[src/rtl/fetch_stage.sv]
// RV32 instruction-fetch stage: owns the PC, issues one imem request at a time,
// parks an unconsumable response in a one-entry skid and fills the IF/ID register.
module fetch_stage #(
  parameter logic [31:0] RESET_PC = 32'h0000_0000
) (
  input  logic        clk,
  input  logic        rst,
  input  logic        redirect_valid,
  input  logic [31:0] redirect_pc,
  input  logic        flush_ifid,
  input  logic        stall_if,
  output logic        imem_req_valid,
  input  logic        imem_req_ready,
  output logic [31:0] imem_req_addr,
  input  logic        imem_resp_valid,
  input  logic [31:0] imem_resp_data,
  output logic        ifid_valid,
  output logic [31:0] ifid_pc,
  output logic [31:0] ifid_instr
);

  localparam logic [1:0]  S_REQ  = 2'd0;
  localparam logic [1:0]  S_WAIT = 2'd1;
  localparam logic [1:0]  S_FULL = 2'd2;
  localparam logic [31:0] NOP    = 32'h0000_0013;

  logic [1:0]  state_q, state_d;
  logic [31:0] pc_q, pc_d;
  logic [31:0] req_pc_q, req_pc_d;
  logic        drop_q, drop_d;
  logic [31:0] skid_pc_q, skid_pc_d;
  logic [31:0] skid_instr_q, skid_instr_d;
  logic        ifid_valid_q, ifid_valid_d;
  logic [31:0] ifid_pc_q, ifid_pc_d;
  logic [31:0] ifid_instr_q, ifid_instr_d;

  logic        accept;
  logic        load;
  logic [31:0] load_pc, load_instr;

  assign accept         = !ifid_valid_q || !stall_if;
  assign imem_req_valid = (state_q == S_REQ) && !rst;
  assign imem_req_addr  = {pc_q[31:2], 2'b00};
  assign ifid_valid     = ifid_valid_q;
  assign ifid_pc        = ifid_pc_q;
  assign ifid_instr     = ifid_instr_q;

  always_comb begin
    state_d      = state_q;
    pc_d         = pc_q;
    req_pc_d     = req_pc_q;
    drop_d       = drop_q;
    skid_pc_d    = skid_pc_q;
    skid_instr_d = skid_instr_q;
    load         = 1'b0;
    load_pc      = skid_pc_q;
    load_instr   = skid_instr_q;

    case (state_q)
      S_REQ: begin
        if (imem_req_ready) begin
          req_pc_d = pc_q;
          state_d  = S_WAIT;
          // the old-pc request is already in flight, so its response must be eaten
          if (redirect_valid) drop_d = 1'b1;
        end
      end
      S_WAIT: begin
        if (imem_resp_valid) begin
          drop_d  = 1'b0;
          state_d = S_REQ;
          if (!drop_q && !redirect_valid) begin
            pc_d = req_pc_q + 32'd4;
            if (accept) begin
              load       = 1'b1;
              load_pc    = req_pc_q;
              load_instr = imem_resp_data;
            end else begin
              skid_pc_d    = req_pc_q;
              skid_instr_d = imem_resp_data;
              state_d      = S_FULL;
            end
          end
        end else if (redirect_valid) begin
          drop_d = 1'b1;
        end
      end
      S_FULL: begin
        if (redirect_valid) begin
          state_d = S_REQ;
        end else if (accept) begin
          load    = 1'b1;
          state_d = S_REQ;
        end
      end
      default: state_d = S_REQ;
    endcase

    if (redirect_valid) pc_d = {redirect_pc[31:2], 2'b00};
  end

  // flush beats load beats hold; a non-stalled, unreloaded entry drains
  always_comb begin
    ifid_valid_d = ifid_valid_q;
    ifid_pc_d    = ifid_pc_q;
    ifid_instr_d = ifid_instr_q;
    if (flush_ifid) begin
      ifid_valid_d = 1'b0;
    end else if (load) begin
      ifid_valid_d = 1'b1;
      ifid_pc_d    = load_pc;
      ifid_instr_d = load_instr;
    end else if (!stall_if) begin
      ifid_valid_d = 1'b0;
    end
  end

  always_ff @(posedge clk or posedge rst) begin
    if (rst) begin
      state_q      <= S_REQ;
      pc_q         <= RESET_PC;
      req_pc_q     <= 32'h0;
      drop_q       <= 1'b0;
      skid_pc_q    <= 32'h0;
      skid_instr_q <= NOP;
      ifid_valid_q <= 1'b0;
      ifid_pc_q    <= 32'h0;
      ifid_instr_q <= NOP;
    end else begin
      state_q      <= state_d;
      pc_q         <= pc_d;
      req_pc_q     <= req_pc_d;
      drop_q       <= drop_d;
      skid_pc_q    <= skid_pc_d;
      skid_instr_q <= skid_instr_d;
      ifid_valid_q <= ifid_valid_d;
      ifid_pc_q    <= ifid_pc_d;
      ifid_instr_q <= ifid_instr_d;
    end
  end

endmodule

[config.mk]
export PLATFORM = ihp-sg13g2
export DESIGN_NAME = fetch_stage
export DESIGN_NICKNAME = d
export VERILOG_FILES = /design/src/rtl/fetch_stage.sv
export SDC_FILE = /design/constraint.sdc
export NUM_CORES = 1
export LEC_CHECK = 0
export BUFFER_PORTS_ARGS = -buffer_cell sg13g2_buf_4
export CORE_MARGIN = 22
export CORE_UTILIZATION = 45
export DETAILED_ROUTE_END_ITERATION = 10
export GPL_ROUTABILITY_DRIVEN = 0
export MAX_ROUTING_LAYER = Metal4
export PLACE_DENSITY_LB_ADDON = 0.2
export SYNTH_ARGS = -nofsm -noshare
export SYNTH_HDL_FRONTEND = slang
export SYNTH_SLANG_ARGS = --single-unit
export TNS_END_PERCENT = 30
[constraint.sdc]
create_clock -name clk -period 13.1 [get_ports clk]
set_input_delay 3.275 -clock clk [delete_from_list [all_inputs] [get_ports clk]]
set_output_delay 3.275 -clock clk [all_outputs]
set_load 0.01 [all_outputs]
==> flow_summary.json, run 1 <==
{
  "status": "finished, violations left",
  "violations": "max-fanout violations",
  "synth_ff_type": "dfrbpq_1",
  "grt_max_degree": 17,
  "viasPerCell": 6.265,
  "cts_tree": "done",
  "hold_viol": 0,
  "nWellTaps": 0,
  "min_path_type": "reg -> reg",
  "fill_cells": 2074,
  "grt_pass1_vias": 7698,
  "drv_cap": 0,
  "ctsLongestPathBuffers": 3,
  "power.switching_w": 0.0003039,
  "drc": 0,
  "final_cell_mix": "dfrbpq_1, buf_4, mux2_1",
  "fin_hold_ws_ns": 0.3028,
  "setup_viol": 0,
  "drive_gt1_share_pct": 19.33,
  "path_class": "in -> out",
  "vias": 6967,
  "cts_inserted_buffers": 49,
  "p_int_w": 0.001344,
  "hpwl_um": 27330,
  "postCtsSetupBuffers": 0,
  "ctsHtreeMaxLevel": 5,
  "fp.dieH_um": 242.4,
  "synthCells": 897,
  "grt-ovfl-total": 0,
  "layout_commonest_cell": "dfrbpq_1",
  "nNetsFinal": 1181,
  "finalCoreUtilization_pct": 54.70,
  "clk_pin_slew_worst_paths_ns": 0.03,
  "cp_data_arrival_time_ns": 3.55,
  "avgRoutedWirePerCell_um": 31.33,
  "cts_sinks": 196,
  "io_buffers": 164,
  "rows": 52,
  "die_w_um": 242.4,
  "fmax_mhz": 146.6,
  "skew_ns": 0.005956,
  "yosysSeqAreaShare_pct": 54.20,
  "antenna_left": 0,
  "sequentialPowerShare_pct": 56.6,
  "fin_crit_ns": 6.823,
  "synth-warning-count": 1,
  "p_clk_share_pct": 33.0,
  "rsz0062_at_grt": "no",
  "fin_cells": 1112,
  "power.density_mw_per_mm2": 77.35,
  "root_buffer": "buf_8",
  "syn_area_mm2": 0.01772,
  "ir_drop_uv": 1145,
  "synth-seq-cells": 196,
  "antenna_cells": 0,
  "core_area_mm2": 0.03897,
  "dr.first_iter.drc_count": 306,
  "area_growth_pct": 20.31,
  "period_share_pct": 52.09,
  "worstMarginPinSlew_ns": 0.6220,
  "placedCellCount": 1059,
  "clock_latency_ns": 0.37,
  "gr-usage-all-layers_pct": 11.01,
  "cts_hold_buf": 0,
  "drv_fanout": 1,
  "fin_setup_tns_ns": 0,
  "cp_max_fo": 2,
  "slew_violations": 0,
  "slew_headroom_pct": 75.19,
  "finalWirelength_um": 34840,
  "yosysUniqueCellTypes": 32,
  "initial_core_util_pct": 45.47,
  "dieArea_mm2": 0.05877,
  "grt_pass1_wl_um": 53580,
  "ctsResizeCount": 0,
  "antenna_found_initial": 0,
  "firstDrtPassIters": 4,
  "start_kind": "input pin",
  "p_comb_share_pct": 10.4,
  "critical_path_required_ns": 9.82,
  "io_pins": 169,
  "cp-end-kind": "output pin",
  "power_leakage_nw": 1263,
  "syn_avg_cell_area_um2": 19.75,
  "switching_share_pct": 18.43
}
-- synthesized netlist by cell type (9+ instances only) --
cell	count	area, um2
inv_1	25	136.1
a22oi_1	23	249.5
nand2_1	62	450.0
nor4_1	23	250.4
nor3_1	18	163.3
o21ai_1	113	1025
mux2_1	162	2939
nand3_1	21	190.5
buf_2	26	235.9
nand4_1	12	130.6
buf_4	16	232.2
dfrbpq_1	196	9602
a21o_1	19	241.3
buf_1	75	544.3
nor2_1	9	65.32
or4_1	16	232.2
nor2b_1	11	99.79
-- state kept, by name, summed over array words and instances (netlist names) --
signal,count
req_pc_q,32
ifid_valid,1
skid_pc_q,32
ifid_instr,32
pc_q,32
skid_instr_q,32
drop_q,1
state_q,2
ifid_pc,32
-- final timing paths --
check / cells after the start / slack, ns / end / startpoint
setup reg to reg: 7 / 10.94 / skid_pc_q[21]$_DFFE_PP0P_ / state_q[0]$_DFFE_PP0P_
hold reg to reg: 2 / 0.30 / skid_instr_q[1]$_DFFE_PP1P_ / skid_instr_q[1]$_DFFE_PP1P_
setup / recovery: 3 / 6.28 / imem_req_valid / rst
max in group asynchronous: 8 / 8.57 / ifid_pc[22]$_DFFE_PP0P_ / rst
min in group asynchronous: 2 / 3.20 / skid_instr_q[25]$_DFFE_PP0P_ / rst
hold / removal: 2 / 0.30 / skid_instr_q[1]$_DFFE_PP1P_ / skid_instr_q[1]$_DFFE_PP1P_
-- area by class of cell --
class	count	area (um2)	share of cell area, %
flip-flops and latches	196	9602	45.05
tie cells	2	14.52	0.06810
repair buffers	286	3266	15.32
clock inverters	4	21.77	0.1021
clock buffers	49	1504	7.057
multi-input cells	550	6771	31.77
inverters	25	136.1	0.6384
-- cell families after synthesis --
group                     Yosys count  synth area share (%)
AOI/OAI and AO/OA                 167                 9.325
xor gates and xnor gates           12                0.9832
buffers and inverters             150                 7.548
DFF                               196                 54.20
muxes                             162                 16.59
other                               1               0.04096
and+or+nand+nor                   209                 11.32
-- worst max-delay path, stage by stage --
cell and delay, ns:
buf_4 0.06, nor3_1 0.09, buf_4 0.13
-- metrics by stage --
stage | total power [W] | setup slack, ns | cell area, um2
final | 0.001649 | 6.277 | 21320
after global placement | 0.001110 | 6.282 | 19790
after global routing | 0.001703 | 6.268 | 21320
after floorplan | 0.001050 | 6.293 | 17720
after CTS | 0.001657 | 6.270 | 21320
after detailed placement | 0.001113 | 6.271 | 19790
-- layer usage --
layer,wire (um),GRT usage [%]
Metal5,0,-
Metal4,787,0
Metal3,17240,13.90
Metal2,16810,18.31
-- power groups by stage --
stage | logic, W | clock network, W | registers, W
floorplan | 0.000125 | 0 | 0.000925
global placement | 0.000170 | 0 | 0.000940
detailed placement | 0.000172 | 0 | 0.000941
CTS | 0.000173 | 0.000550 | 0.000934
global route | 0.000188 | 0.000574 | 0.000940
finish | 0.000171 | 0.000545 | 0.000933
(Power assumes the default switching activity.)
==> inputs of run 2 (changes only) <==
==> constraint.sdc (replaced) <==
create_clock -name clk -period 6.88 [get_ports clk]
set_input_delay 1.72 -clock clk [delete_from_list [all_inputs] [get_ports clk]]
set_output_delay 1.72 -clock clk [all_outputs]
set_load 0.01 [all_outputs]
==> run 2 against run 1 <==
  * The run still ends with max-fanout violations unresolved
  * Sequential share of layout area barely moved
  * Design area fell by 0.10%
  * Register-to-register slack got worse by 6.3 ns
  * Clock-buffer cell count did not move
  * Critical path type unchanged
==> flow_summary.json, run 2 (synthesis gave the netlist of run 1 again) <==
{
  "period_share_pct": 54.00,
  "metal4_length_um": 476,
  "path_class": "in -> out",
  "critPathTopFamily": "buffers and inverters",
  "fill_cells": 2062,
  "firstDrtPassIters": 4,
  "root_buffer": "buf_8",
  "clk_pin_slew_worst_paths_ns": 0.03,
  "power.switching_w": 0.0005776,
  "dieArea_mm2": 0.05877,
  "worstMarginPinSlew_ns": 0.7492,
  "fin_area_mm2": 0.02129,
  "final_cell_mix": "dfrbpq_1, buf_4, mux2_1",
  "fin_cells": 1109,
  "ctsHtreeMaxLevel": 5,
  "die_w_um": 242.4,
  "placedCellCount": 1056,
  "cts_hold_buf": 0,
  "cp_cell_sequence": "buf_4 > nor3_1 > buf_4",
  "min_path_type": "reg -> reg",
  "fp.dieH_um": 242.4,
  "cp-end-kind": "output pin",
  "nWellTaps": 0,
  "io_pins": 169,
  "skew_ns": 0.004389,
  "switching_share_pct": 18.41,
  "fin_hold_ws_ns": 0.3024,
  "gr-usage-all-layers_pct": 11.08,
  "wl_metal2_um": 17480,
  "clock_latency_ns": 0.37,
  "place_area_mm2": 0.01977,
  "setup_viol": 0,
  "cts_tree": "done",
  "postCtsSetupBuffers": 0,
  "finalWirelength_um": 35210,
  "cts_inserted_buffers": 49,
  "finalCoreUtilization_pct": 54.65,
  "grt_pass1_vias": 7627,
  "crit_path_frequent_cell": "buf_4",
  "initial_core_util_pct": 45.47,
  "max_stage_delay_ns": 0.13,
  "fin_setup_tns_ns": 0,
  "drv_fanout": 1,
  "p_clk_share_pct": 33.0,
  "slew_violations": 0,
  "drive_gt1_share_pct": 19.39,
  "p_comb_share_pct": 10.4,
  "antenna_cells": 0,
  "violations": "max-fanout violations",
  "rows": 52,
  "ctsLongestPathBuffers": 3,
  "grt_pass1_wl_um": 54110,
  "nNetsFinal": 1178,
  "ir_drop_uv": 3407,
  "cp_max_fo": 2,
  "io_buffers": 164,
  "hold_viol": 0,
  "viasPerCell": 6.301,
  "rsz0062_at_grt": "no",
  "p_int_w": 0.002558,
  "sequentialPowerShare_pct": 56.6,
  "power_leakage_nw": 1266,
  "critPathBufInv": 2,
  "vias": 6988,
  "core_area_mm2": 0.03897,
  "area_growth_pct": 20.18,
  "start_kind": "input pin",
  "ctsResizeCount": 0,
  "cp_slowest_cell": "buf_4",
  "hpwl_um": 27570,
  "grt_max_degree": 17,
  "cp_data_arrival_time_ns": 1.99,
  "antenna_left": 0,
  "cts_sinks": 196,
  "critical_path_required_ns": 5.16,
  "avgRoutedWirePerCell_um": 31.75,
  "drv_cap": 0,
  "drc": 0,
  "power.density_mw_per_mm2": 147.3,
  "dr.first_iter.drc_count": 327,
  "grt-ovfl-total": 0,
  "antenna_found_initial": 0,
  "slew_headroom_pct": 70.12,
  "fin_crit_ns": 3.715,
  "fmax_mhz": 269.2,
  "layout_commonest_cell": "dfrbpq_1",
  "status": "finished, violations left",
  "wl_metal3_um": 17250
}
-- run 2: path summary, 6_finish.rpt --
check	from	cells after the start	slack, ns	to
setup reg to reg	ifid_valid$_DFFE_PP0P_	6	4.66	skid_pc_q[9]$_DFFE_PP0P_
hold reg to reg	pc_q[0]$_DFFE_PP0P_	2	0.30	pc_q[0]$_DFFE_PP0P_
max in group asynchronous	rst	8	3.91	ifid_instr[10]$_DFFE_PP0P_
min in group asynchronous	rst	2	1.64	ifid_instr[30]$_DFFE_PP0P_
hold / removal	pc_q[0]$_DFFE_PP0P_	2	0.30	pc_q[0]$_DFFE_PP0P_
setup / recovery	rst	3	3.17	imem_req_valid
-- run 2: layout make-up --
type	instances	area, um2	area share, %
clock inverter	4	21.77	0.1022
clock buffer	49	1504	7.064
multi-input combinational	550	6771	31.80
timing repair buffer	283	3244	15.24
sequential	196	9602	45.09
tie	2	14.52	0.06817
inverter	25	136.1	0.6391
-- run 2: layer usage --
metal   GRT usage (%)  share of wire [%]
Metal5              -                  0
Metal2          18.84                 50
Metal3          13.65                 49
Metal4        0.02244                1.4
-- run 2: worst reg2reg max path, stage by stage, from the launching register on --
cell	delay (ns)
dfrbpq_1	0.20
nand2_1	0.18
nor3_1	0.64
buf_1	0.33
buf_1	0.26
buf_1	0.27
mux2_1	0.21
-- run 2: per-stage QoR --
stage | power (W) | setup slack (ns)
floorplan | 0.002000 | 1.628
detailed placement | 0.002119 | 3.029
global route | 0.003247 | 3.155
CTS | 0.003155 | 3.160
finish | 0.003137 | 3.165
global placement | 0.002113 | 3.052
-- run 2: power groups by stage --
stage               Clock (W)  Sequential [W]  Combinational [W]
global placement            0         0.00179           0.000324
detailed placement          0         0.00179           0.000328
finish                0.00103         0.00178           0.000326
global route          0.00110         0.00179           0.000360
floorplan                   0         0.00176           0.000238
CTS                   0.00105         0.00178           0.000330
